This run uses the IHP SG13G2 PDK with a modified .lib file. The gates' delay, capacitance and power values were changed, so the results differ from those of the original IHP SG13G2. The other PDK files (.lef, .gds, wire RC) are unchanged.

==> src/rtl/dino_if.sv <==
// dino_if -- frame/button/collision inputs and game-state outputs of the
// dino game controller, bundled as one port.
//
//   new_frame  single-cycle pulse once per video frame
//   btn_jump   jump/start button level, already synchronised to clk
//   collision  dino/obstacle pixel overlap, valid in any cycle
//   state      game state (IDLE=00, RUN=01, JUMP=10, OVER=11)
//   dino_y     dino height above ground in pixels
//   score      4-digit BCD current score
//   hi_score   4-digit BCD high score
//
// master: the side that drives frame/button/collision (video + input logic)
// slave : the controller itself
interface dino_if;
  logic        new_frame;
  logic        btn_jump;
  logic        collision;
  logic [1:0]  state;
  logic [7:0]  dino_y;
  logic [15:0] score;
  logic [15:0] hi_score;

  modport master (
    output new_frame, btn_jump, collision,
    input  state, dino_y, score, hi_score
  );

  modport slave (
    input  new_frame, btn_jump, collision,
    output state, dino_y, score, hi_score
  );
endinterface

==> src/rtl/dino_ctrl.sv <==
// dino_ctrl -- game-state controller for a side-scrolling dino game.
//
// Tracks the game state, the dino's jump arc (integer ballistic motion with
// constant gravity) and a saturating 4-digit BCD score.  All game updates
// happen only in new_frame cycles; button presses and collisions arriving
// between frames are latched in sticky flags so they are never missed.
//
// Parameters
//   JUMP_V0           initial upward velocity, pixels/frame (1..21)
//   GRAVITY           velocity decrement per frame (1..JUMP_V0)
//   FRAMES_PER_POINT  frames per score increment (1..63)
//
// Ports
//   clk   system clock, rising edge
//   rst   asynchronous reset, active low
//   bus   dino_if.slave (new_frame, btn_jump, collision in;
//         state, dino_y, score, hi_score out)
//
// Optional feature
//   DINO_HIGH_SCORE_EN  when defined, hi_score captures the final score on
//                       entry to OVER if it beats the stored value; when not
//                       defined, hi_score is tied to zero.
module dino_ctrl #(
  parameter int JUMP_V0          = 16,
  parameter int GRAVITY          = 1,
  parameter int FRAMES_PER_POINT = 6
) (
  input  logic   clk,
  input  logic   rst,
  dino_if.slave  bus
);

  typedef enum logic [1:0] {
    IDLE = 2'b00,
    RUN  = 2'b01,
    JUMP = 2'b10,
    OVER = 2'b11
  } state_t;

  localparam logic signed [7:0] V0         = 8'(JUMP_V0);
  localparam logic signed [7:0] GRAV       = 8'(GRAVITY);
  localparam logic signed [7:0] VEL_START  = V0 - GRAV;
  localparam logic        [5:0] LAST_FRAME = 6'(FRAMES_PER_POINT - 1);

  state_t             state_q, state_d;
  logic        [7:0] dino_y_q, dino_y_d;
  logic signed [7:0] vel_q, vel_d;
  logic       [15:0] score_q, score_d;
  logic        [5:0] frame_cnt_q, frame_cnt_d;
  logic              jump_req_q, jump_req_d;
  logic              hit_q, hit_d;
  logic              btn_q;

  logic              btn_rise;
  logic              in_play;
  logic              jump_eff;
  logic              hit_eff;
  logic signed [8:0] y_ext, v_ext, y_sum;

  // Increment a 4-digit BCD value with per-digit carry, holding at 9999.
  function automatic logic [15:0] bcd_inc(input logic [15:0] v);
    logic [15:0] r;
    logic        carry;
    r     = v;
    carry = 1'b1;
    if (v != 16'h9999) begin
      for (int i = 0; i < 4; i++) begin
        if (carry) begin
          if (r[4*i +: 4] == 4'd9) begin
            r[4*i +: 4] = 4'd0;
          end else begin
            r[4*i +: 4] = r[4*i +: 4] + 4'd1;
            carry       = 1'b0;
          end
        end
      end
    end
    return r;
  endfunction

  assign btn_rise = bus.btn_jump & ~btn_q;
  assign in_play  = (state_q == RUN) || (state_q == JUMP);

  // Frame decisions see the sticky flags plus whatever arrives in the frame
  // cycle itself, so an event coinciding with new_frame is not lost.
  assign jump_eff = jump_req_q | btn_rise;
  assign hit_eff  = hit_q | (bus.collision & in_play);

  // Height and velocity widened to 9-bit signed so a downward step below
  // ground shows up as a non-positive sum instead of wrapping.
  assign y_ext = {1'b0, dino_y_q};
  assign v_ext = {vel_q[7], vel_q};
  assign y_sum = y_ext + v_ext;

  // NOTE: every variable assigned in this block gets a default first, so
  // no path leaves it unassigned and no latch is inferred.
  always_comb begin
    state_d     = state_q;
    dino_y_d    = dino_y_q;
    vel_d       = vel_q;
    score_d     = score_q;
    frame_cnt_d = frame_cnt_q;
    jump_req_d  = bus.new_frame ? 1'b0 : jump_eff;
    hit_d       = bus.new_frame ? 1'b0 : hit_eff;

    if (bus.new_frame) begin
      // Scoring runs independently of the transition, so the frame that
      // ends the game still earns its point.
      if (in_play) begin
        if (frame_cnt_q == LAST_FRAME) begin
          frame_cnt_d = 6'd0;
          score_d     = bcd_inc(score_q);
        end else begin
          frame_cnt_d = frame_cnt_q + 6'd1;
        end
      end

      unique case (state_q)
        IDLE: begin
          if (jump_eff) begin
            state_d     = RUN;
            score_d     = 16'h0000;
            frame_cnt_d = 6'd0;
          end
        end
        RUN: begin
          if (hit_eff) begin
            state_d = OVER;
          end else if (jump_eff) begin
            state_d  = JUMP;
            dino_y_d = V0;
            vel_d    = VEL_START;
          end
        end
        JUMP: begin
          // jump_req is deliberately not examined here: no double jump.
          if (hit_eff) begin
            state_d = OVER;
          end else if (y_sum <= 9'sd0) begin
            state_d  = RUN;
            dino_y_d = 8'd0;
            vel_d    = 8'sd0;
          end else begin
            dino_y_d = y_sum[7:0];
            vel_d    = vel_q - GRAV;
          end
        end
        OVER: begin
          if (jump_eff) begin
            state_d     = RUN;
            score_d     = 16'h0000;
            frame_cnt_d = 6'd0;
            dino_y_d    = 8'd0;
            vel_d       = 8'sd0;
          end
        end
        default: state_d = IDLE;
      endcase
    end
  end

  // NOTE: sequential state uses non-blocking assignments so every register
  // samples pre-edge values regardless of statement order.
  always_ff @(posedge clk or negedge rst) begin
    if (!rst) begin
      state_q     <= IDLE;
      dino_y_q    <= 8'd0;
      vel_q       <= 8'sd0;
      score_q     <= 16'h0000;
      frame_cnt_q <= 6'd0;
      jump_req_q  <= 1'b0;
      hit_q       <= 1'b0;
      btn_q       <= 1'b0;
    end else begin
      state_q     <= state_d;
      dino_y_q    <= dino_y_d;
      vel_q       <= vel_d;
      score_q     <= score_d;
      frame_cnt_q <= frame_cnt_d;
      jump_req_q  <= jump_req_d;
      hit_q       <= hit_d;
      btn_q       <= bus.btn_jump;
    end
  end

`ifdef DINO_HIGH_SCORE_EN
  logic [15:0] hi_score_q;
  logic        enter_over;

  // score_d already includes any increment earned on the final frame.
  assign enter_over = bus.new_frame && in_play && (state_d == OVER);

  always_ff @(posedge clk or negedge rst) begin
    if (!rst) begin
      hi_score_q <= 16'h0000;
    end else if (enter_over && (score_d > hi_score_q)) begin
      hi_score_q <= score_d;
    end
  end

  assign bus.hi_score = hi_score_q;
`else
  assign bus.hi_score = 16'h0000;
`endif

  assign bus.state  = state_q;
  assign bus.dino_y = dino_y_q;
  assign bus.score  = score_q;

endmodule

==> src/flat_wrapper.sv <==
// flat-port wrapper written by rule: the top's interface ports become plain ports
module dino_ctrl_flat 
#(
  parameter int JUMP_V0          = 16,
  parameter int GRAVITY          = 1,
  parameter int FRAMES_PER_POINT = 6
)
  (clk, rst, bus_new_frame, bus_btn_jump, bus_collision, bus_state, bus_dino_y, bus_score, bus_hi_score);
  dino_if bus_i ();
  input  logic clk;
  input  logic rst;
  input wire logic [$bits(bus_i.new_frame)-1:0] bus_new_frame;
  input wire logic [$bits(bus_i.btn_jump)-1:0] bus_btn_jump;
  input wire logic [$bits(bus_i.collision)-1:0] bus_collision;
  output wire logic [$bits(bus_i.state)-1:0] bus_state;
  output wire logic [$bits(bus_i.dino_y)-1:0] bus_dino_y;
  output wire logic [$bits(bus_i.score)-1:0] bus_score;
  output wire logic [$bits(bus_i.hi_score)-1:0] bus_hi_score;
  assign bus_i.new_frame = bus_new_frame;
  assign bus_i.btn_jump = bus_btn_jump;
  assign bus_i.collision = bus_collision;
  assign bus_state = bus_i.state;
  assign bus_dino_y = bus_i.dino_y;
  assign bus_score = bus_i.score;
  assign bus_hi_score = bus_i.hi_score;
  dino_ctrl #(.JUMP_V0(JUMP_V0), .GRAVITY(GRAVITY), .FRAMES_PER_POINT(FRAMES_PER_POINT)) u_core (.clk(clk), .rst(rst), .bus(bus_i));
endmodule
==> config.mk <==
export PLATFORM = ihp-sg13g2
export DESIGN_NAME = dino_ctrl_flat
export DESIGN_NICKNAME = d
export VERILOG_FILES = /design/src/rtl/dino_if.sv /design/src/rtl/dino_ctrl.sv /design/src/flat_wrapper.sv
export SDC_FILE = /design/constraint.sdc
export NUM_CORES = 1
export LEC_CHECK = 0
export ABC_AREA = 1
export BUFFER_PORTS_ARGS = -buffer_cell sg13g2_buf_2
export CAP_MARGIN = 10
export CORE_MARGIN = 20
export CORE_UTILIZATION = 52
export DETAILED_ROUTE_END_ITERATION = 10
export GPL_ROUTABILITY_DRIVEN = 0
export LIB_FILES = /design/modified/sg13g2_stdcell_typ_1p20V_25C.lib
export PLACE_DENSITY = 0.79
export REMOVE_ABC_BUFFERS = 1
export SYNTH_ARGS = -nofsm -noshare
export SYNTH_HDL_FRONTEND = slang
export SYNTH_SLANG_ARGS = --single-unit
==> constraint.sdc <==
create_clock -name clk -period 1.3 [get_ports clk]
set_input_delay 0.26 -clock clk [delete_from_list [all_inputs] [get_ports clk]]
set_output_delay 0.26 -clock clk [all_outputs]
set_load 0.01 [all_outputs]
==> ihp-sg13g2_excerpts/config.mk <==
# From ihp-sg13g2/config.mk (excerpt)
# The design's config.mk overrides what is set with ?=.
export DONT_USE_CELLS += \
sg13g2_lgcp_1 \
sg13g2_sighold \
sg13g2_slgcp_1 \
sg13g2_dfrbp_2
export IO_PLACER_V ?= Metal2
export IO_PLACER_H ?= Metal3
export MIN_ROUTING_LAYER    ?= Metal2
export MAX_ROUTING_LAYER    ?= Metal5
==> ihp-sg13g2_excerpts/tech.lef <==
# From ihp-sg13g2/lef/sg13g2_tech.lef (excerpt)
LAYER Metal2
  TYPE ROUTING ;
  DIRECTION VERTICAL ;
  PITCH 0.48 ;
  WIDTH 0.20 ;
END Metal2
LAYER Metal3
  TYPE ROUTING ;
  DIRECTION HORIZONTAL ;
  PITCH 0.42 ;
  WIDTH 0.20 ;
END Metal3
LAYER Metal4
  TYPE ROUTING ;
  DIRECTION VERTICAL ;
  PITCH 0.48 ;
  WIDTH 0.20 ;
END Metal4
LAYER Metal5
  TYPE ROUTING ;
  DIRECTION HORIZONTAL ;
  PITCH 0.42 ;
  WIDTH 0.20 ;
END Metal5
# From ihp-sg13g2/lef/sg13g2_stdcell.lef (excerpt)
SITE CoreSite
  CLASS CORE ;
  SIZE 0.48 BY 3.78 ;
END CoreSite
==> ihp-sg13g2_excerpts/setRC.tcl <==
# From ihp-sg13g2/setRC.tcl (excerpt)
# Resistance in kohm and capacitance in pF, per um of wire. Final timing uses extracted values instead.
set_layer_rc -layer Metal2 -resistance 2.53519E-03 -capacitance 1.69121E-04
set_layer_rc -layer Metal3 -resistance 1.54329E-03 -capacitance 1.82832E-04
set_layer_rc -layer Metal4 -resistance 6.31424E-04 -capacitance 1.66454E-04
set_layer_rc -layer Metal5 -resistance 6.84051E-04 -capacitance 8.57431E-05
set_wire_rc -signal -resistance 2.07259E-03 -capacitance 1.73072E-04
set_wire_rc -clock -resistance 2.48603E-03 -capacitance 1.44812E-04
==> ihp-sg13g2_excerpts/modified/cells.lib <==
/* modified .lib: these are not the original PDK's values */
/* Excerpt of the modified library that the flow read. It holds, for a selection of cell families,
   the type with the most instances after synthesis of run 1. It also covers part of the worst setup
   path after synthesis of run 1. Some of that path's arcs have their delay table, with only the
   index points near the path's slews and loads. Further tables are examples, with their first few
   index points only. Everything else is left out. */
/* /design/modified/sg13g2_stdcell_typ_1p20V_25C.lib (modified) */
library (sg13g2_stdcell_typ_1p20V_25C) {
  delay_model : table_lookup;
  capacitive_load_unit (1,pf);
  leakage_power_unit : "1pW";
  time_unit : "1ns";
  voltage_unit : "1V";
  nom_voltage : 1.2;
  power_lut_template (POWER_7x7ds1) {
    variable_1 : input_transition_time;
    variable_2 : total_output_net_capacitance;
  }
  lu_table_template (TIMING_DELAY_7x7ds1) {
    variable_1 : input_net_transition;
    variable_2 : total_output_net_capacitance;
  }
  power_lut_template (passive_POWER_7x1ds1) {
    variable_1 : input_transition_time;
  }
  cell (sg13g2_a21oi_1) {
    area : 9.072;
    cell_leakage_power : 80.1339;
    pin (Y) {
      direction : "output";
      function : "!((A1*A2)+B1)";
    }
    pin (A1) {
      direction : "input";
      capacitance : 0.0039181;
    }
    pin (A2) {
      direction : "input";
      capacitance : 0.00396434;
    }
    pin (B1) {
      direction : "input";
      capacitance : 0.00374178;
    }
  }
  cell (sg13g2_a21oi_2) {
    area : 14.5152;
    pin (Y) {
      direction : "output";
      function : "!((A1*A2)+B1)";
      timing () {
        related_pin : "A2";
        timing_sense : negative_unate;
        timing_type : combinational;
        cell_fall (TIMING_DELAY_7x7ds1) {
          index_1 ("0.0186, 0.0966");
          index_2 ("0.001, 0.0468");
          values ( \
            "0.0268786, 0.0910305", \
            "0.0453423, 0.115706" \
          );
        }
      }
    }
    pin (A1) {
      direction : "input";
      capacitance : 0.00755695;
    }
    pin (A2) {
      direction : "input";
      capacitance : 0.00790436;
    }
    pin (B1) {
      direction : "input";
      capacitance : 0.00733214;
    }
  }
  cell (sg13g2_and3_1) {
    area : 12.7008;
    cell_leakage_power : 90.9304;
    pin (X) {
      direction : "output";
      function : "(A*B*C)";
      timing () {
        related_pin : "A";
        timing_sense : positive_unate;
        timing_type : combinational;
        cell_rise (TIMING_DELAY_7x7ds1) {
          index_1 ("0.0186, 0.0966, 0.174");
          index_2 ("0.001, 0.0234, 0.039");
          values ( \
            "0.0656273, 0.120821, 0.152914", \
            "0.088841, 0.144407, 0.17671", \
            "0.10574, 0.162426, 0.194746" \
          );
        }
      }
    }
    pin (A) {
      direction : "input";
      capacitance : 0.00256108;
    }
    pin (B) {
      direction : "input";
      capacitance : 0.00253955;
    }
    pin (C) {
      direction : "input";
      capacitance : 0.0025477;
    }
  }
  cell (sg13g2_buf_1) {
    area : 7.2576;
    cell_leakage_power : 108.111;
    pin (X) {
      direction : "output";
      function : "A";
    }
    pin (A) {
      direction : "input";
      capacitance : 0.00262553;
    }
  }
  cell (sg13g2_buf_8) {
    area : 23.5872;
    pin (X) {
      direction : "output";
      function : "A";
      timing () {
        related_pin : "A";
        timing_sense : positive_unate;
        timing_type : combinational;
        cell_rise (TIMING_DELAY_7x7ds1) {
          index_1 ("0.0966, 0.174, 0.3294");
          index_2 ("0.001, 0.1872");
          values ( \
            "0.0974256, 0.174403", \
            "0.123007, 0.202026", \
            "0.159998, 0.243658" \
          );
        }
      }
    }
    pin (A) {
      direction : "input";
      capacitance : 0.0099363;
    }
  }
  cell (sg13g2_dfrbpq_1) {
    area : 48.9888;
    cell_leakage_power : 490.095;
    pin (Q) {
      direction : "output";
      function : "IQ";
      timing () {
        related_pin : "CLK";
        timing_sense : non_unate;
        timing_type : rising_edge;
        cell_rise (TIMING_DELAY_7x7ds1) {
          index_1 ("0.0186, 0.0966");
          index_2 ("0.001, 0.0234, 0.039");
          values ( \
            "0.167254, 0.237065, 0.283413", \
            "0.207455, 0.277881, 0.324353" \
          );
        }
      }
    }
    pin (CLK) {
      direction : "input";
      capacitance : 0.00307434;
      internal_power () {
        rise_power (passive_POWER_7x1ds1) {
          index_1 ("0.0186, 0.0966");
          values ( \
            "0.0131457, 0.012686" \
          );
        }
      }
    }
    pin (D) {
      direction : "input";
      capacitance : 0.00157578;
    }
    pin (RESET_B) {
      direction : "input";
      capacitance : 0.00564619;
    }
    ff (IQ,IQN) {
      clear : "RESET_B'";
      clocked_on : "CLK";
      next_state : "D";
    }
  }
  cell (sg13g2_inv_1) {
    area : 5.4432;
    cell_leakage_power : 61.7431;
    pin (Y) {
      direction : "output";
      function : "!(A)";
    }
    pin (A) {
      direction : "input";
      capacitance : 0.00398576;
    }
  }
  cell (sg13g2_inv_2) {
    area : 7.2576;
    pin (Y) {
      direction : "output";
      function : "!(A)";
      timing () {
        related_pin : "A";
        timing_sense : negative_unate;
        timing_type : combinational;
        cell_fall (TIMING_DELAY_7x7ds1) {
          index_1 ("0.0966, 0.174, 0.3294");
          index_2 ("0.001, 0.0468");
          values ( \
            "0.0372977, 0.127801", \
            "0.0468288, 0.164797", \
            "0.0587868, 0.220045" \
          );
        }
      }
    }
    pin (A) {
      direction : "input";
      capacitance : 0.00788808;
    }
  }
  cell (sg13g2_nand2_1) {
    area : 7.2576;
    cell_leakage_power : 67.4338;
    pin (Y) {
      direction : "output";
      function : "!(A*B)";
    }
    pin (A) {
      direction : "input";
      capacitance : 0.00291479;
    }
    pin (B) {
      direction : "input";
      capacitance : 0.0030079;
    }
  }
  cell (sg13g2_nand2_2) {
    area : 10.8864;
    pin (Y) {
      direction : "output";
      function : "!(A*B)";
      timing () {
        related_pin : "A";
        timing_sense : negative_unate;
        timing_type : combinational;
        cell_fall (TIMING_DELAY_7x7ds1) {
          index_1 ("0.0186, 0.0966, 0.174");
          index_2 ("0.001, 0.0468");
          values ( \
            "0.0299797, 0.138766", \
            "0.0525573, 0.183476", \
            "0.0652962, 0.22231" \
          );
        }
      }
    }
    pin (A) {
      direction : "input";
      capacitance : 0.00564754;
    }
    pin (B) {
      direction : "input";
      capacitance : 0.00577026;
    }
  }
  cell (sg13g2_nor2_1) {
    area : 7.2576;
    cell_leakage_power : 53.071;
    pin (Y) {
      direction : "output";
      function : "!(A+B)";
      internal_power () {
        related_pin : "B";
        rise_power (POWER_7x7ds1) {
          index_1 ("0.0186, 0.0966");
          index_2 ("0.001, 0.0234");
          values ( \
            "0.00165321, 0.00196243", \
            "0.00159147, 0.00177497" \
          );
        }
      }
    }
    pin (A) {
      direction : "input";
      capacitance : 0.00346638;
    }
    pin (B) {
      direction : "input";
      capacitance : 0.00332773;
    }
  }
  cell (sg13g2_nor2b_1) {
    area : 9.072;
    pin (Y) {
      direction : "output";
      function : "!(A+!B_N)";
      timing () {
        related_pin : "A";
        timing_sense : negative_unate;
        timing_type : combinational;
        cell_rise (TIMING_DELAY_7x7ds1) {
          index_1 ("0.0186, 0.0966, 0.174");
          index_2 ("0.001, 0.0234, 0.039");
          values ( \
            "0.024019, 0.1143, 0.175614", \
            "0.0396128, 0.138285, 0.199677", \
            "0.0480191, 0.161025, 0.223386" \
          );
        }
      }
    }
    pin (A) {
      direction : "input";
      capacitance : 0.00333277;
    }
    pin (B_N) {
      direction : "input";
      capacitance : 0.00258316;
    }
  }
  cell (sg13g2_o21ai_1) {
    area : 9.072;
    cell_leakage_power : 140.57;
    pin (Y) {
      direction : "output";
      function : "!((A1+A2)*B1)";
      timing () {
        related_pin : "A2";
        timing_sense : negative_unate;
        timing_type : combinational;
        cell_rise (TIMING_DELAY_7x7ds1) {
          index_1 ("0.0186, 0.0966, 0.174");
          index_2 ("0.001, 0.0234, 0.039");
          values ( \
            "0.0462022, 0.170928, 0.255751", \
            "0.0694389, 0.199074, 0.284176", \
            "0.0857482, 0.226568, 0.312016" \
          );
        }
      }
      internal_power () {
        related_pin : "B1";
        rise_power (POWER_7x7ds1) {
          index_1 ("0.0186, 0.0966, 0.174");
          index_2 ("0.001, 0.0234");
          values ( \
            "0.00124282, 0.0016197", \
            "0.00113027, 0.00144649", \
            "0.00123908, 0.00134034" \
          );
        }
      }
    }
    pin (A1) {
      direction : "input";
      capacitance : 0.00370871;
    }
    pin (A2) {
      direction : "input";
      capacitance : 0.00367466;
    }
    pin (B1) {
      direction : "input";
      capacitance : 0.00353059;
    }
  }
  cell (sg13g2_or2_1) {
    area : 9.072;
    cell_leakage_power : 129.831;
    pin (X) {
      direction : "output";
      function : "(A+B)";
      timing () {
        related_pin : "A";
        timing_sense : positive_unate;
        timing_type : combinational;
        cell_rise (TIMING_DELAY_7x7ds1) {
          index_1 ("0.0186, 0.0966, 0.174");
          index_2 ("0.001, 0.0234");
          values ( \
            "0.037202, 0.0807451", \
            "0.0617301, 0.105618", \
            "0.077548, 0.12201" \
          );
        }
      }
    }
    pin (A) {
      direction : "input";
      capacitance : 0.00281437;
    }
    pin (B) {
      direction : "input";
      capacitance : 0.00261872;
    }
  }
  cell (sg13g2_tielo) {
    area : 7.2576;
    cell_leakage_power : 38.1797;
    pin (L_LO) {
      direction : "output";
      function : "0";
    }
  }
  cell (sg13g2_xnor2_1) {
    area : 14.5152;
    cell_leakage_power : 194.767;
    pin (Y) {
      direction : "output";
      function : "!(A^B)";
      timing () {
        related_pin : "A";
        timing_sense : non_unate;
        timing_type : combinational;
        cell_rise (TIMING_DELAY_7x7ds1) {
          index_1 ("0.0186, 0.0966, 0.174");
          index_2 ("0.001, 0.0234");
          values ( \
            "0.0369893, 0.126762", \
            "0.0557177, 0.148636", \
            "0.0673521, 0.16753" \
          );
        }
      }
    }
    pin (A) {
      direction : "input";
      capacitance : 0.00652128;
    }
    pin (B) {
      direction : "input";
      capacitance : 0.00590244;
    }
  }
}
Results with the modified .lib:
## Word level (Yosys, flattened, before mapping)

Index checks and enable logic that the tools add are counted.

- Memories: 0
- Bits in latches: 0
- Memory bits (writable): 0
- Input port bits: 5
- Memory bits (read-only): 0
- Register bits: 43
- Output and inout port bits: 42

- $mul: 0
- Muxes and demuxes: 52
- Equal/unequal tests: 16
- Reduce and logical (&&, ||, !) cells: 6
- Add/sub/neg operators: 7
- Shifts and indexed selects: 0
- Div/mod/pow operators: 0
- Order comparisons: 1
- Bitwise operators: 5

Operators with widths:

| kind | number |
|---|---|
| 16-bit 2-to-1 mux | 5 |
| 8-bit 2-to-1 mux | 9 |
| 8-bit case mux with 3 select lines | 2 |
| 4-bit 2-to-1 mux | 7 |
| 6-bit 2-to-1 mux | 4 |
| 1-bit 2-to-1 mux | 19 |
| 4-bit by 1-bit adder with 4-bit output, second input constant | 4 |
| 4-bit == test, second input constant | 4 |
| 16-bit inequality test, second input constant | 1 |
| 2-bit 2-to-1 mux | 5 |
| 9-bit by 8-bit adder with 9-bit output | 1 |
| 9-bit by 1-bit less-or-equal comparator with 1-bit output, second input constant | 1 |
| 8-bit by 2-bit subtractor with 8-bit output, second input constant | 1 |
| 6-bit by 1-bit adder with 6-bit output, second input constant | 1 |
| 6-bit by 3-bit == test with 1-bit output, second input constant | 1 |
| 2-bit by 1-bit inequality test with 1-bit output, second input constant | 3 |
| 2-bit case mux with 3 select lines | 1 |
| 6-bit AND reduction | 1 |
| 2-bit == test, second input constant | 2 |
| 2-bit inequality test, second input constant | 2 |
| 4-bit AND reduction | 1 |
| 3-bit by 1-bit inequality test with 1-bit output, second input constant | 1 |
| 3-bit by 2-bit inequality test with 1-bit output, second input constant | 1 |
| 3-bit nonzero test | 1 |
| 7 further kinds | 9 |

## Depth between registers and ports, before layout

Gate-level depths: netlist of run 1.

- Depth in word-level cells: 22
- Mapped depth: 20
- Mapped depth without buffers: 20

## Worst setup path after synthesis of run 1

Ideal clock, no wire load.

- Kind: register to register
- From: register u_core.dino_y_q[0], in the netlist u_core.bus.dino_y[0]
- To: register u_core.dino_y_q[3], in the netlist u_core.bus.dino_y[3]
- Cell stages (with the launch flop): 20
- Buffers on the path: 1
- Required time: 1.168 ns
- Arrival: 1.109 ns
- Period minus slack after synthesis: 1.241 ns
- Library setup time: 0.132 ns
- Setup slack: 0.059 ns
- Path through: dfrbpq_1 -> inv_2 -> nor2b_2 -> a21oi_2 -> nor2b_2 -> nor2b_2 -> nor2b_2 -> nor2b_2 -> nor2b_2 -> nor2b_2 -> nor2b_2 -> nor2b_2 -> nor2b_2 -> nor3_1 -> nor2b_1 -> nor2_2 -> nor3_2 -> buf_8 -> nand2_2 -> o21ai_1

- Word-level cells in the longest chain between the ends: 5

Ends and longest elaborated chain:

| item | RTL line | source |
|---|---|---|
| from (decl) | dino_ctrl.sv:46 | `logic [7:0] dino_y_q, dino_y_d;` |
| from (signal assigned) | dino_ctrl.sv:176 | `dino_y_q <= dino_y_d;` |
| 9-bit by 8-bit adder with 9-bit output * | dino_ctrl.sv:93 | `assign y_sum = y_ext + v_ext;` |
| 9-bit by 1-bit less-or-equal comparator with 1-bit output | dino_ctrl.sv:139 | `end else if (y_sum <= 9'sd0) begin` |
| 8-bit 2-to-1 mux * | dino_ctrl.sv:139 |  |
| 8-bit 2-to-1 mux * | dino_ctrl.sv:137 | `if (hit_eff) begin` |
| 8-bit case mux with 3 select lines * | dino_ctrl.sv:118 | `unique case (state_q)` |

Every way passes the cells marked *; elsewhere a longest branch is shown, timed or not. The select of a mux whose other input is x is not followed.
A chain may end at the register's enable or synchronous reset.

## Worst setup path after layout of run 1

- From: register u_core.dino_y_q[0], in the netlist u_core.bus.dino_y[0]
- To: register u_core.dino_y_q[2], in the netlist u_core.bus.dino_y[2]

Same word-level chain as after synthesis.

## Cells and area after synthesis of run 1, for the excerpt's cell types

Instances and area:

| cell type | number | total area (µm²) |
|---|---|---|
| inv_1 | 48 | 261.3 |
| dfrbpq_1 | 43 | 2106.5 |
| nor2_1 | 41 | 297.6 |
| o21ai_1 | 32 | 290.3 |
| nand2_1 | 32 | 232.2 |
| a21oi_1 | 29 | 263.1 |
| buf_1 | 17 | 123.4 |
| nand2_2 | 9 | 98.0 |
| xnor2_1 | 8 | 116.1 |
| nor2b_1 | 7 | 63.5 |
| a21oi_2 | 3 | 43.5 |
| inv_2 | 3 | 21.8 |
| and3_1 | 2 | 25.4 |
| or2_1 | 2 | 18.1 |
| buf_8 | 1 | 23.6 |
| tielo | 1 | 7.3 |
| other types (16) | 80 | 914.2 |
| total | 358 | 4905.9 |

## Slew, load and delay along the worst setup path after synthesis of run 1

Ideal clock, no wire load.

- Kind: register to register
- Launch clock arrival: 0.0000 ns

Arc by arc:

| cell type | arc | edges | input transition (ns) | fanout | output load (pF) | cell delay (ns) | arrival at the output (ns) |
|---|---|---|---|---|---|---|---|
| dfrbpq_1 | CLK to Q | rise to rise | 0.0000 | 3 | 0.0240 | 0.2290 | 0.2290 |
| inv_2 | A to Y | rise to fall | 0.1127 | 2 | 0.0099 | 0.0580 | 0.2870 |
| nor2b_2 | A to Y | fall to rise | 0.0403 | 2 | 0.0146 | 0.0531 | 0.3400 |
| a21oi_2 | A2 to Y | rise to fall | 0.0547 | 2 | 0.0122 | 0.0517 | 0.3918 |
| nor2b_2 | A to Y | fall to rise | 0.0380 | 1 | 0.0066 | 0.0361 | 0.4279 |
| nor2b_2 | A to Y | rise to fall | 0.0331 | 2 | 0.0122 | 0.0262 | 0.4541 |
| nor2b_2 | A to Y | fall to rise | 0.0252 | 1 | 0.0066 | 0.0336 | 0.4877 |
| nor2b_2 | A to Y | rise to fall | 0.0320 | 2 | 0.0122 | 0.0260 | 0.5136 |
| nor2b_2 | A to Y | fall to rise | 0.0253 | 1 | 0.0066 | 0.0336 | 0.5473 |
| nor2b_2 | A to Y | rise to fall | 0.0320 | 2 | 0.0122 | 0.0260 | 0.5732 |
| nor2b_2 | A to Y | fall to rise | 0.0253 | 1 | 0.0066 | 0.0336 | 0.6068 |
| nor2b_2 | A to Y | rise to fall | 0.0320 | 2 | 0.0122 | 0.0260 | 0.6328 |
| nor2b_2 | A to Y | fall to rise | 0.0252 | 4 | 0.0167 | 0.0542 | 0.6870 |
| nor3_1 | C to Y | rise to fall | 0.0593 | 1 | 0.0032 | 0.0288 | 0.7158 |
| nor2b_1 | A to Y | fall to rise | 0.0270 | 1 | 0.0066 | 0.0483 | 0.7641 |
| nor2_2 | B to Y | rise to fall | 0.0501 | 4 | 0.0163 | 0.0354 | 0.7995 |
| nor3_2 | B to Y | fall to rise | 0.0290 | 3 | 0.0172 | 0.0955 | 0.8950 |
| buf_8 | A to X | rise to rise | 0.0982 | 10 | 0.0488 | 0.1177 | 1.0127 |
| nand2_2 | A to Y | rise to fall | 0.0422 | 1 | 0.0035 | 0.0430 | 1.0558 |
| o21ai_1 | A2 to Y | fall to rise | 0.0315 | 1 | 0.0016 | 0.0532 | 1.1090 |

- Arrival: 1.1090 ns
- Required time: 1.1681 ns
- Setup slack: 0.0591 ns

Results with the modified .lib:
==> summary.md, run 1 <==
• **status** finished with violations
• **failing checks** setup timing
• **buffers added on ports** 30
• **most frequent cell on the critical path** nor2b_2
• **die area** 18800 um2
• **number of distinct library cell variants in the gate-level netlist after synthesis** 32
• **commonest non-fill, non-tap cell in the layout** buf_1
• **HP Class** primary input to flip-flop
• **CTS tree** done
• **register bit total from synthesis** 43
• **register area share after synthesis** 42.9%
• **kind of end point of the critical path** flip-flop
• **Final Critical Period** 1.33 ns
• **half-perimeter wire length after detailed placement** 7220 um
• **CP required** 1.42 ns
• **clock sink count** 43
• **Horiz. Die Dim** 137 um
• **final cell count without fillers** 455
• **maximum number of pins on one net before global-route repair** 9
• **highest cell delay on the worst timing path** 0.23 ns
• **Metal4 WL** 265 um
• **Reg clk slew, reported paths** 0.05 ns
• **worst reg2reg path startpoint** u_core.bus.dino_y[0]
• **Wirelength per Cell** 20.7 um
• **sum of routed wire segments on Metal2** 5150 um
• **slew at the pin with the worst max-slew slack** 0.292 ns
• **antenna-violating nets left** 0
• **cell area after synthesis** 4910 um2
• **antenna cell count** 0
• **final WL** 9420 um
• **Metal3 Wirelength** 4010 um
• **count of routing violations after the opening detailed-route iteration** 134
• **TritonCTS Buffers** 9
• **number of max-fanout violations in the final report** 0
• **clock network latency to the later pin of the worst-skew pair** 0.25 ns
• **remaining max-slew budget at the tightest pin** 88.3%
• **maximum vdd ir drop** 6730 uV
• **number of antenna violations at the first check in global routing** 0
• **vias in the first global route** 2475
• **post-layout net count** 457
• **kind of cell adding the most delay to the critical path** simple AND/OR/NAND/NOR gates
• **IO Count** 47
• **most frequent cells in the layout** 50 x buf_1, 46 x inv_1, 40 x buf_2
• **cell chosen for the clock root** buf_4
• **number of warning messages in the yosys log** 1
• **initial core utilization** 55.8%
• **Final Hold Violating Endpoints** 0
• **gate count of the mapped netlist** 358
• **Period Utilization, post-route** 102%
• **worst path setup slack after routing** -0.0283 ns
• **unrepaired setup endpoints after global routing** yes
• **CTS HTree Levels** 3
• **crit path max fanout** 4
• **ordered cell list for the critical path** inv_4 -> nor2b_2 -> a21oi_2 -> nor2b_2 -> nor2b_2 -> nor2b_2 -> nor2b_2 -> nor2b_2 -> nor2b_2 -> nor2b_2 -> nor2b_2 -> nor2b_2 -> nor3_2 -> nor2b_1 -> nor2_2 -> nor3_2 -> buf_8 -> nand2b_1 -> o21ai_1
• **worst clock skew on the final layout** 0.00762 ns
• **vias per std cell** 5.46
• **count of buffer and inverter cells on the critical path** 2
• **arrival time at the worst endpoint** 1.45 ns
• **final number of setup-violating endpoints** 13
• **average footprint of a synthesized cell** 13.7 um2
• **final routed DRC violation total** 0
• **count of hold buffers inserted by post-cts repair** 0
• **first-pass GRT wire length** 14900 um
• **well tap count** 0
• **overall global routing resource usage** 6.82%
• **# rows** 24
• **floorplan die height** 137 um
• **power per cell area** 874 nW/um2
• **total power consumption of the routed design** 0.00511 W
• **maximum buffer depth of the clock tree** 2
• **category of the critical setup timing path** flip-flop to flip-flop
• **Worst setup startpoint** u_core.bus.dino_y[0]
• **startpoint of the lowest-slack hold path** bus_btn_jump
• **total overflow reported by the global router** 0
• **number of max-cap violations** 0
• **Max Freq** 753 MHz
• **static leakage power** 156 nW
• **area grow syn2layout** 19.3%
• **Worst setup SP type** flip-flop
• **core box area** 8800 um2
• **slowest stage cell on the critical path** dfrbpq_2
• **number of max-slew violations in the final report** 0
• **share of layout cells above drive strength 1** 25.3%
• **Cell Count Post-Placement** 423
• **final hold slack** 0.109 ns
• **Pre-antenna DRT Iters** 4
• **total number of vias** 2483
[per-stage QoR]
stage | utilization [%] | worst slack, ns | cell area [um2] | TNS (ns)
after floorplan | - | -0.0225 | 4840 | -0.0225
after global placement | 62.0 | 0.00672 | 5450 | 0
after detailed placement | 62.0 | -0.0245 | 5450 | -0.0774
after CTS | 64.5 | -0.0193 | 5670 | -0.0458
after global routing | 66.5 | -0.104 | 5850 | -1.26
final | 66.5 | -0.0283 | 5850 | -0.198
[synth_stat cells (all sizes together)]
cell type  count  area share, %
o21ai         32            5.9
nor2b         19            4.4
nand2         41            6.7
or4            1           0.30
nand4          3           0.67
xor2           8            2.4
nand3          7            1.3
a22oi          7            1.5
a21o           2           0.52
nor2          48            7.6
and3           2           0.52
nand2b         3           0.55
nor3          17            3.9
xnor2          8            2.4
buf           21            3.7
dfrbpq        43             43
nor4           7            1.6
inv           53            6.2
a21oi         32            6.3
or2            2           0.37
and2           1           0.18
tielo          1           0.15
[worst reg2reg max path, stage by stage, from the launching register on]
cell and delay, ns:
dfrbpq_2 0.23, inv_4 0.03, nor2b_2 0.04, a21oi_2 0.05, nor2b_2 0.04, nor2b_2 0.03, nor2b_2 0.05, nor2b_2 0.03
nor2b_2 0.04, nor2b_2 0.03, nor2b_2 0.04, nor2b_2 0.03, nor2b_2 0.08, nor3_2 0.03, nor2b_1 0.06, nor2_2 0.05
nor3_2 0.12, buf_8 0.12, nand2b_1 0.06, o21ai_1 0.06
[layout make-up]
cell class	instances	area, um2
Clock buffer	14	176
Sequential cell	43	2130
Fill cell	467	2940
Multi-Input combinational cell	240	2350
Tie cell	16	116
Timing Repair Buffer	89	775
Inverter	53	312
[cell families (layout without fill, tap and decap cells)]
family | Yosys count | count (layout) | share of synthesized area, %
simple gates | 151 | 151 | 28.1
buf+inv | 74 | 156 | 9.87
compound gates | 73 | 73 | 14.2
flops | 43 | 43 | 42.9
xor+xnor | 16 | 16 | 4.73
other cells | 1 | 16 | 0.148
[sequential cells by signal (all words and copies together) (netlist names)]
signal,flops
u_core.jump_req_q,1
u_core.frame_cnt_q,6
u_core.bus.state,2
u_core.vel_q,8
u_core.btn_q,1
u_core.hit_q,1
u_core.bus.dino_y,8
u_core.bus.score,16
[metal layers]
metal / share of wire, % / GRT usage, %
Metal2: 55 / 17.4
Metal3: 43 / 10.5
Metal4: 2.8 / 0.196
Metal5: 0 / 0
[final timing paths]
check	to	slack, ns	cells past startpoint
max	u_core.bus.dino_y[2]	-0.03	19
min	u_core.btn_q	0.11	1
max reg2reg	u_core.bus.dino_y[2]	-0.03	19
min reg2reg	u_core.bus.score[6]	0.31	2
max in group asynchronous	u_core.bus.dino_y[6]	0.62	3
min in group asynchronous	u_core.bus.score[12]	0.29	1
[where the power goes]
part	internal, W	switching (W)	total [W]
Clock	0.000341	0.000339	0.000680
Combinational	0.000666	0.00102	0.00169
Sequential	0.00260	0.000147	0.00275
[timing repair]
item,4_1_cts,5_1_grt
setup buffers,3,15
gates resized for setup,8,18
pin swaps,3,12
endpoints found under the setup margin,14,22
hold endpoints to repair,0,0
(Power assumes the default switching activity.)
==> run 2, diff against run 1 <==
--- a/config.mk
+++ b/config.mk
@@ -9,11 +9,11 @@
 export BUFFER_PORTS_ARGS = -buffer_cell sg13g2_buf_2
 export CAP_MARGIN = 10
 export CORE_MARGIN = 20
-export CORE_UTILIZATION = 52
+export CORE_UTILIZATION = 62
 export DETAILED_ROUTE_END_ITERATION = 10
 export GPL_ROUTABILITY_DRIVEN = 0
 export LIB_FILES = /design/modified/sg13g2_stdcell_typ_1p20V_25C.lib
-export PLACE_DENSITY = 0.79
+export PLACE_DENSITY = 0.89
 export REMOVE_ABC_BUFFERS = 1
 export SYNTH_ARGS = -nofsm -noshare
 export SYNTH_HDL_FRONTEND = slang
==> constraint.sdc (replaced) <==
create_clock -name clk -period 1.59 [get_ports clk]
set_input_delay 0.318 -clock clk [delete_from_list [all_inputs] [get_ports clk]]
set_output_delay 0.318 -clock clk [all_outputs]
set_load 0.01 [all_outputs]
Results with the modified .lib:
==> run 2 against run 1 <==
Net effect: the flow now finishes without violations; clock-buffer cell count is the same; sequential cell count stayed put; first-iteration DRC count decreased by 37%; maximum frequency fell by 9.0%; total power decreased by 23%; combinational power shrank 32%; critical endpoint unchanged; clock skew down 0.00093 ns; global-route usage increased by 0.84 points; via count down 4.7%.
==> summary.md, run 2 (synthesis gave the netlist of run 1 again) <==
• **Wirelength per Cell** 21.4 um, +3.5%
• **CTS tree** done
• **Final Hold Violating Endpoints** 0, unchanged
• **Horiz. Die Dim** 129 um, -6.0%
• **switching share of power** 29.0%, -0.46 points
• **first-pass GRT wire length** 14000 um, -5.7%
• **Sw Pwr** 0.00114 W, -24%
• **# rows** 22, -8.3%
• **number of antenna violations at the first check in global routing** 0, unchanged
• **Max Freq** 685 MHz, -9.0%
• **number of max-fanout violations in the final report** 0, unchanged
• **power share of the sequential group** 57.2%, +3.5 points
• **share of layout cells above drive strength 1** 21.7%, -3.6 points
• **count of routing violations after the opening detailed-route iteration** 84, -37%
• **slew at the pin with the worst max-slew slack** 0.317 ns, +0.0243 ns
• **final number of setup-violating endpoints** 0, -13
• **area grow syn2layout** 10.4%
• **TritonCTS Buffers** 9, unchanged
• **final core occ** 73.7%, +7.2 points
• **highest cell delay on the worst timing path** 0.23 ns, about the same
• **overall global routing resource usage** 7.66%, +0.84 points
• **number of filler cells placed in the layout** 348, -25%
• **post-layout net count** 413, -9.6%
• **Levels on crit path** 20, +1
• **total number of vias** 2366, -4.7%
• **buffers added on ports** 30, unchanged
• **kind of end point of the critical path** flip-flop
• **slowest stage cell on the critical path** dfrbpq_1
• **Worst setup SP type** flip-flop
• **antenna-violating nets left** 0, unchanged
• **maximum number of pins on one net before global-route repair** 9, unchanged
• **Final Critical Period** 1.46 ns, +0.131 ns
• **final routed DRC violation total** 0, unchanged
• **initial core utilization** 66.8%, +11 points
• **die area** 16600 um2, -12%
• **power per cell area** 729 nW/um2, -17%
• **kind of cell adding the most delay to the critical path** simple AND/OR/NAND/NOR gates
• **quantity of gates resized following cts** 0, -8
• **cell depth of the worst hold path** 1, unchanged
• **Final TNS setup** 0 ns, +0.198 ns
• **cell chosen for the clock root** buf_4
• **most frequent cell on the critical path** nor2b_2
• **logic depth of the worst register-to-register path** 20, +1
• **Metal3 Wirelength** 3510 um, -12%
• **remaining max-slew budget at the tightest pin** 87.4%, -0.97 points
• **category of the critical setup timing path** flip-flop to flip-flop
• **sum of routed wire segments on Metal2** 4830 um, -6.2%
• **cell area after placement** 5240 um2, -3.9%
• **maximum buffer depth of the clock tree** 2, unchanged
• **count of hold buffers inserted by post-cts repair** 0, unchanged
• **total overflow reported by the global router** 0, unchanged
• **post-CTS setup buffer count** 0, -3
• **IO Count** 47, unchanged
• **Reg clk slew, reported paths** 0.05 ns, about the same
• **ordered cell list for the critical path** inv_1 -> nor2b_2 -> a21oi_2 -> nor2b_2 -> nor2b_2 -> nor2b_2 -> nor2b_2 -> nor2b_2 -> nor2b_2 -> nor2b_2 -> nor2b_2 -> nor2b_2 -> nor2_1 -> nor2b_1 -> nor2_2 -> nor2b_2 -> nor3_2 -> buf_8 -> nand2b_1 -> o21ai_1
• **CP required** 1.70 ns, +0.28 ns
• **final WL** 8810 um, -6.5%
• **Pre-antenna DRT Iters** 4, unchanged
• **crit path max fanout** 8, +4
• **core box area** 7340 um2, -17%
• **arrival time at the worst endpoint** 1.57 ns, +0.12 ns
• **vias in the first global route** 2334, -5.7%
• **static leakage power** 113 nW, -28%
• **design internal power** 0.00280 W, -22%
• **vias per std cell** 5.76, +5.5%
• **count of buffer and inverter cells on the critical path** 2, unchanged
• **max reg flops** 16, unchanged
• **HP Class** primary input to flip-flop
• **worst clock skew on the final layout** 0.00669 ns, -0.000926 ns
• **final hold slack** 0.167 ns, +0.0579 ns
• **half-perimeter wire length after detailed placement** 7140 um, -1.1%
• **Comb power frac** 29.1%, -3.9 points
• **commonest non-fill, non-tap cell in the layout** inv_1
• **antenna cell count** 0, unchanged
• **well tap count** 0, unchanged
• **Metal4 WL** 434 um, +64%
• **unrepaired setup endpoints after global routing** no
• **status** completed
• **CTS HTree Levels** 3, unchanged
• **clock network latency to the later pin of the worst-skew pair** 0.25 ns, about the same
• **number of max-slew violations in the final report** 0, unchanged
• **floorplan die height** 129 um, -6.0%
• **most frequent cells in the layout** 48 x inv_1, 43 x dfrbpq_1, 41 x nor2_1
• **Period Utilization, post-route** 91.8%, -10 points
• **final instance area** 5410 um2, -7.5%
• **clock sink count** 43, unchanged
• **number of max-cap violations** 0, unchanged
• **maximum vdd ir drop** 7890 uV, +17%
• **Clk network pwr share** 13.6%, +0.3 points
[run 2: cell types whose count changed in the layout (fill, tap and decap cells not counted), moves of 3 or more]
cell	change
dfrbpq_2	-11
nor2_2	-3
buf_8	-3
dfrbpq_1	+11
nor2_1	+3
buf_1	-39
[run 2: final cells by class]
type / instances / area, um2 / area share (%)
Multi-Input combinational cell: 240 / 2310 / 42.6
Sequential cell: 43 / 2110 / 38.9
Timing Repair Buffer: 45 / 403 / 7.44
Inverter: 53 / 305 / 5.63
Clock buffer: 14 / 176 / 3.25
Tie cell: 16 / 116 / 2.14
[run 2: final timing paths]
kind / to / slack, ns / start
worst max-delay path: u_core.bus.dino_y[2] / 0.13 / u_core.vel_q[1]
worst min-delay path: u_core.btn_q / 0.17 / bus_btn_jump
worst max register to register: u_core.bus.dino_y[2] / 0.13 / u_core.vel_q[1]
worst min register to register: u_core.frame_cnt_q[5] / 0.30 / u_core.frame_cnt_q[5]
max in group asynchronous: u_core.bus.dino_y[7] / 0.79 / rst
min in group asynchronous: u_core.bus.score[15] / 0.31 / rst
[run 2: layer usage]
layer	track usage [%]	share of wire (%)
Metal4	0.316	4.9
Metal5	0	0.32
Metal3	10.9	40
Metal2	20.7	55
[run 2: power by group through the flow]
stage | sequential, W | combinational [W] | clock (W)
floorplan | 0.00227 | 0.000811 | 0
finish | 0.00226 | 0.00115 | 0.000538
global placement | 0.00227 | 0.00110 | 0
global route | 0.00228 | 0.00127 | 0.000597
CTS | 0.00226 | 0.00115 | 0.000551
detailed placement | 0.00229 | 0.00114 | 0
[run 2: per-stage QoR]
stage                     power (W)  setup WS (ns)  std cells
after floorplan             0.00308          0.268        352
after global routing        0.00414         0.0345        411
after CTS                   0.00396          0.138        411
after detailed placement    0.00343          0.155        397
after global placement      0.00338          0.246        397
final                       0.00395          0.130        411
==> run 3, diff against run 2 <==
--- a/config.mk
+++ b/config.mk
@@ -9,11 +9,11 @@
 export BUFFER_PORTS_ARGS = -buffer_cell sg13g2_buf_2
 export CAP_MARGIN = 10
 export CORE_MARGIN = 20
-export CORE_UTILIZATION = 62
+export CORE_UTILIZATION = 57
 export DETAILED_ROUTE_END_ITERATION = 10
 export GPL_ROUTABILITY_DRIVEN = 0
 export LIB_FILES = /design/modified/sg13g2_stdcell_typ_1p20V_25C.lib
-export PLACE_DENSITY = 0.89
+export PLACE_DENSITY = 0.82
 export REMOVE_ABC_BUFFERS = 1
 export SYNTH_ARGS = -nofsm -noshare
 export SYNTH_HDL_FRONTEND = slang
==> constraint.sdc (replaced) <==
create_clock -name clk -period 1.6 [get_ports clk]
set_input_delay 0.32 -clock clk [delete_from_list [all_inputs] [get_ports clk]]
set_output_delay 0.32 -clock clk [all_outputs]
set_load 0.01 [all_outputs]
Results with the modified .lib:
==> run 3 against run 2 <==
Net effect: via count grew 1.5%; maximum frequency shrank 1.3%; design area shrank 0.10%; critical path type unchanged.
==> summary.md, run 3 (synthesis gave the netlist of run 1 again) <==
• **status** completed
• **power per cell area** 726 nW/um2, -0.43%
• **initial core utilization** 61.2%, -5.6 points
• **# rows** 23, +4.5%
• **antenna-violating nets left** 0, unchanged
• **worst clock skew on the final layout** 0.00750 ns, +0.000807 ns
• **TritonCTS Buffers** 9, unchanged
• **CTS HTree Levels** 3, unchanged
• **most heavily used metal layer in global routing** Metal2
• **kind of end point of the critical path** flip-flop
• **half-perimeter wire length after detailed placement** 7140 um, about the same
• **total overflow reported by the global router** 0, unchanged
• **Horiz. Die Dim** 133 um, +3.0%
• **static leakage power** 140 nW, +24%
• **clock network latency to the later pin of the worst-skew pair** 0.25 ns, about the same
• **CP required** 1.72 ns, +0.02 ns
• **cell chosen for the clock root** buf_4
• **count of hold buffers inserted by post-cts repair** 0, unchanged
• **Max Freq** 676 MHz, -1.3%
• **buffers added on ports** 30, unchanged
• **arrival time at the worst endpoint** 1.59 ns, +0.02 ns
• **Wirelength per Cell** 21.6 um, +1.0%
• **count of routing violations after the opening detailed-route iteration** 119, +42%
• **post-CTS setup buffer count** 0, unchanged
• **floorplan die height** 133 um, +3.0%
• **max reg flops** 16, unchanged
• **total number of vias** 2401, +1.5%
• **number of max-fanout violations in the final report** 0, unchanged
• **well tap count** 0, unchanged
• **number of antenna violations at the first check in global routing** 0, unchanged
• **vias per std cell** 5.81, +0.99%
• **first-pass GRT wire length** 14400 um, +3.0%
• **post-layout net count** 415, +0.48%
• **maximum vdd ir drop** 11000 uV, +40%
• **vias in the first global route** 2405, +3.0%
• **Final Hold Violating Endpoints** 0, unchanged
• **final number of setup-violating endpoints** 0, unchanged
• **crit path max fanout** 8, unchanged
• **slew at the pin with the worst max-slew slack** 0.320 ns, +0.00365 ns
• **CTS tree** done
• **unrepaired setup endpoints after global routing** no
• **Worst setup SP type** flip-flop
• **HP Class** primary input to flip-flop
• **remaining max-slew budget at the tightest pin** 87.2%, -0.15 points
• **final routed DRC violation total** 0, unchanged
• **IO Count** 47, unchanged
• **GR Metal2 Demand/Resource** 19.6%, -1.1 points
• **commonest non-fill, non-tap cell in the layout** inv_1
• **core box area** 8010 um2, +9.1%
• **global-route track usage on Metal3** 10.6%, -0.28 points
• **quantity of gates resized following cts** 0, unchanged
• **share of layout cells above drive strength 1** 20.8%, -0.83 points
• **maximum buffer depth of the clock tree** 2, unchanged
• **Final Critical Period** 1.48 ns, +0.0187 ns
• **Final TNS setup** 0 ns, unchanged
• **Pre-antenna DRT Iters** 4, unchanged
• **antenna cell count** 0, unchanged
• **final WL** 8940 um, +1.5%
• **area grow syn2layout** 10.2%
• **Period Utilization, post-route** 92.4%, +0.59 points
• **total power consumption of the routed design** 0.00393 W, -0.53%
• **final instance area** 5410 um2, -0.10%
• **most frequent cells in the layout** 48 x inv_1, 43 x dfrbpq_1, 41 x nor2_1
• **Metal4 track demand over resource in global routing** 0.134%, -0.18 points
• **number of filler cells placed in the layout** 393, +13%
• **clock sink count** 43, unchanged
• **number of max-slew violations in the final report** 0, unchanged
• **number of max-cap violations** 0, unchanged
• **die area** 17600 um2, +6.0%
• **overall global routing resource usage** 7.30%, -0.37 points
• **maximum number of pins on one net before global-route repair** 9, unchanged
• **Reg clk slew, reported paths** 0.05 ns, about the same
• **category of the critical setup timing path** flip-flop to flip-flop
• **cell area after placement** 5230 um2, -0.10%
-- run 3: cell count changes in the layout (fill, tap and decap cells not counted), sizes merged --
| cell | delta |
|---|---|
| buf | +2 |
-- run 3: worst max-delay path, stage by stage (launching register included) --
cell and delay [ns]:
dfrbpq_1 0.26, xor2_1 0.13, nor2b_2 0.09, nor2b_2 0.03, nor2b_2 0.04, nor2b_2 0.03, nor2b_2 0.04, nor2b_2 0.03
nor2b_2 0.04, nor2b_2 0.03, nor2b_2 0.06, nor3_1 0.03, nor2b_1 0.05, nor2_2 0.04, nor3_2 0.13, buf_2 0.18
nand2_2 0.06, o21ai_1 0.08
-- run 3: where the power goes --
part	internal, W	switching (W)
Combinational	0.000407	0.000742
Clock	0.000277	0.000263
Sequential	0.00209	0.000144
Total	0.00278	0.00115
-- run 3: per-stage QoR --
stage               setup slack, ns  hold slack (ns)  utilization (%)  cells
floorplan                     0.278            0.263                -    352
global placement              0.205            0.279             65.3    399
detailed placement            0.146            0.288             65.3    399
CTS                           0.125            0.168             67.5    413
global route                 0.0140            0.152             67.5    413
finish                        0.121            0.177             67.5    413
-- run 3: layout make-up --
type,count,area [um2],share of cell area [%]
Timing Repair Buffer,47,397,7.35
Tie cell,16,116,2.15
Multi-Input combinational cell,240,2310,42.7
Inverter,53,305,5.64
Clock buffer,14,176,3.25
Sequential cell,43,2110,38.9
-- run 3: metal layers --
| metal | vias up | share of wire (%) | wire length, um |
|---|---|---|---|
| Metal5 | - | 0 | 0 |
| Metal4 | 0 | 4.1 | 363 |
| Metal3 | 76 | 41 | 3690 |
| Metal2 | 1055 | 55 | 4890 |
| Metal1 | 1270 | - | - |
-- run 3: worst paths after layout --
check                                   endpoint             startpoint  slack (ns)  cells after the start
max                         u_core.bus.dino_y[3]        u_core.vel_q[2]        0.12                     17
min                                 u_core.btn_q           bus_btn_jump        0.18                      1
max reg2reg                 u_core.bus.dino_y[3]        u_core.vel_q[2]        0.12                     17
min reg2reg                u_core.frame_cnt_q[5]  u_core.frame_cnt_q[5]        0.30                      1
max in group asynchronous   u_core.bus.dino_y[0]                    rst        0.82                      3
min in group asynchronous   u_core.bus.score[11]                    rst        0.31                      1
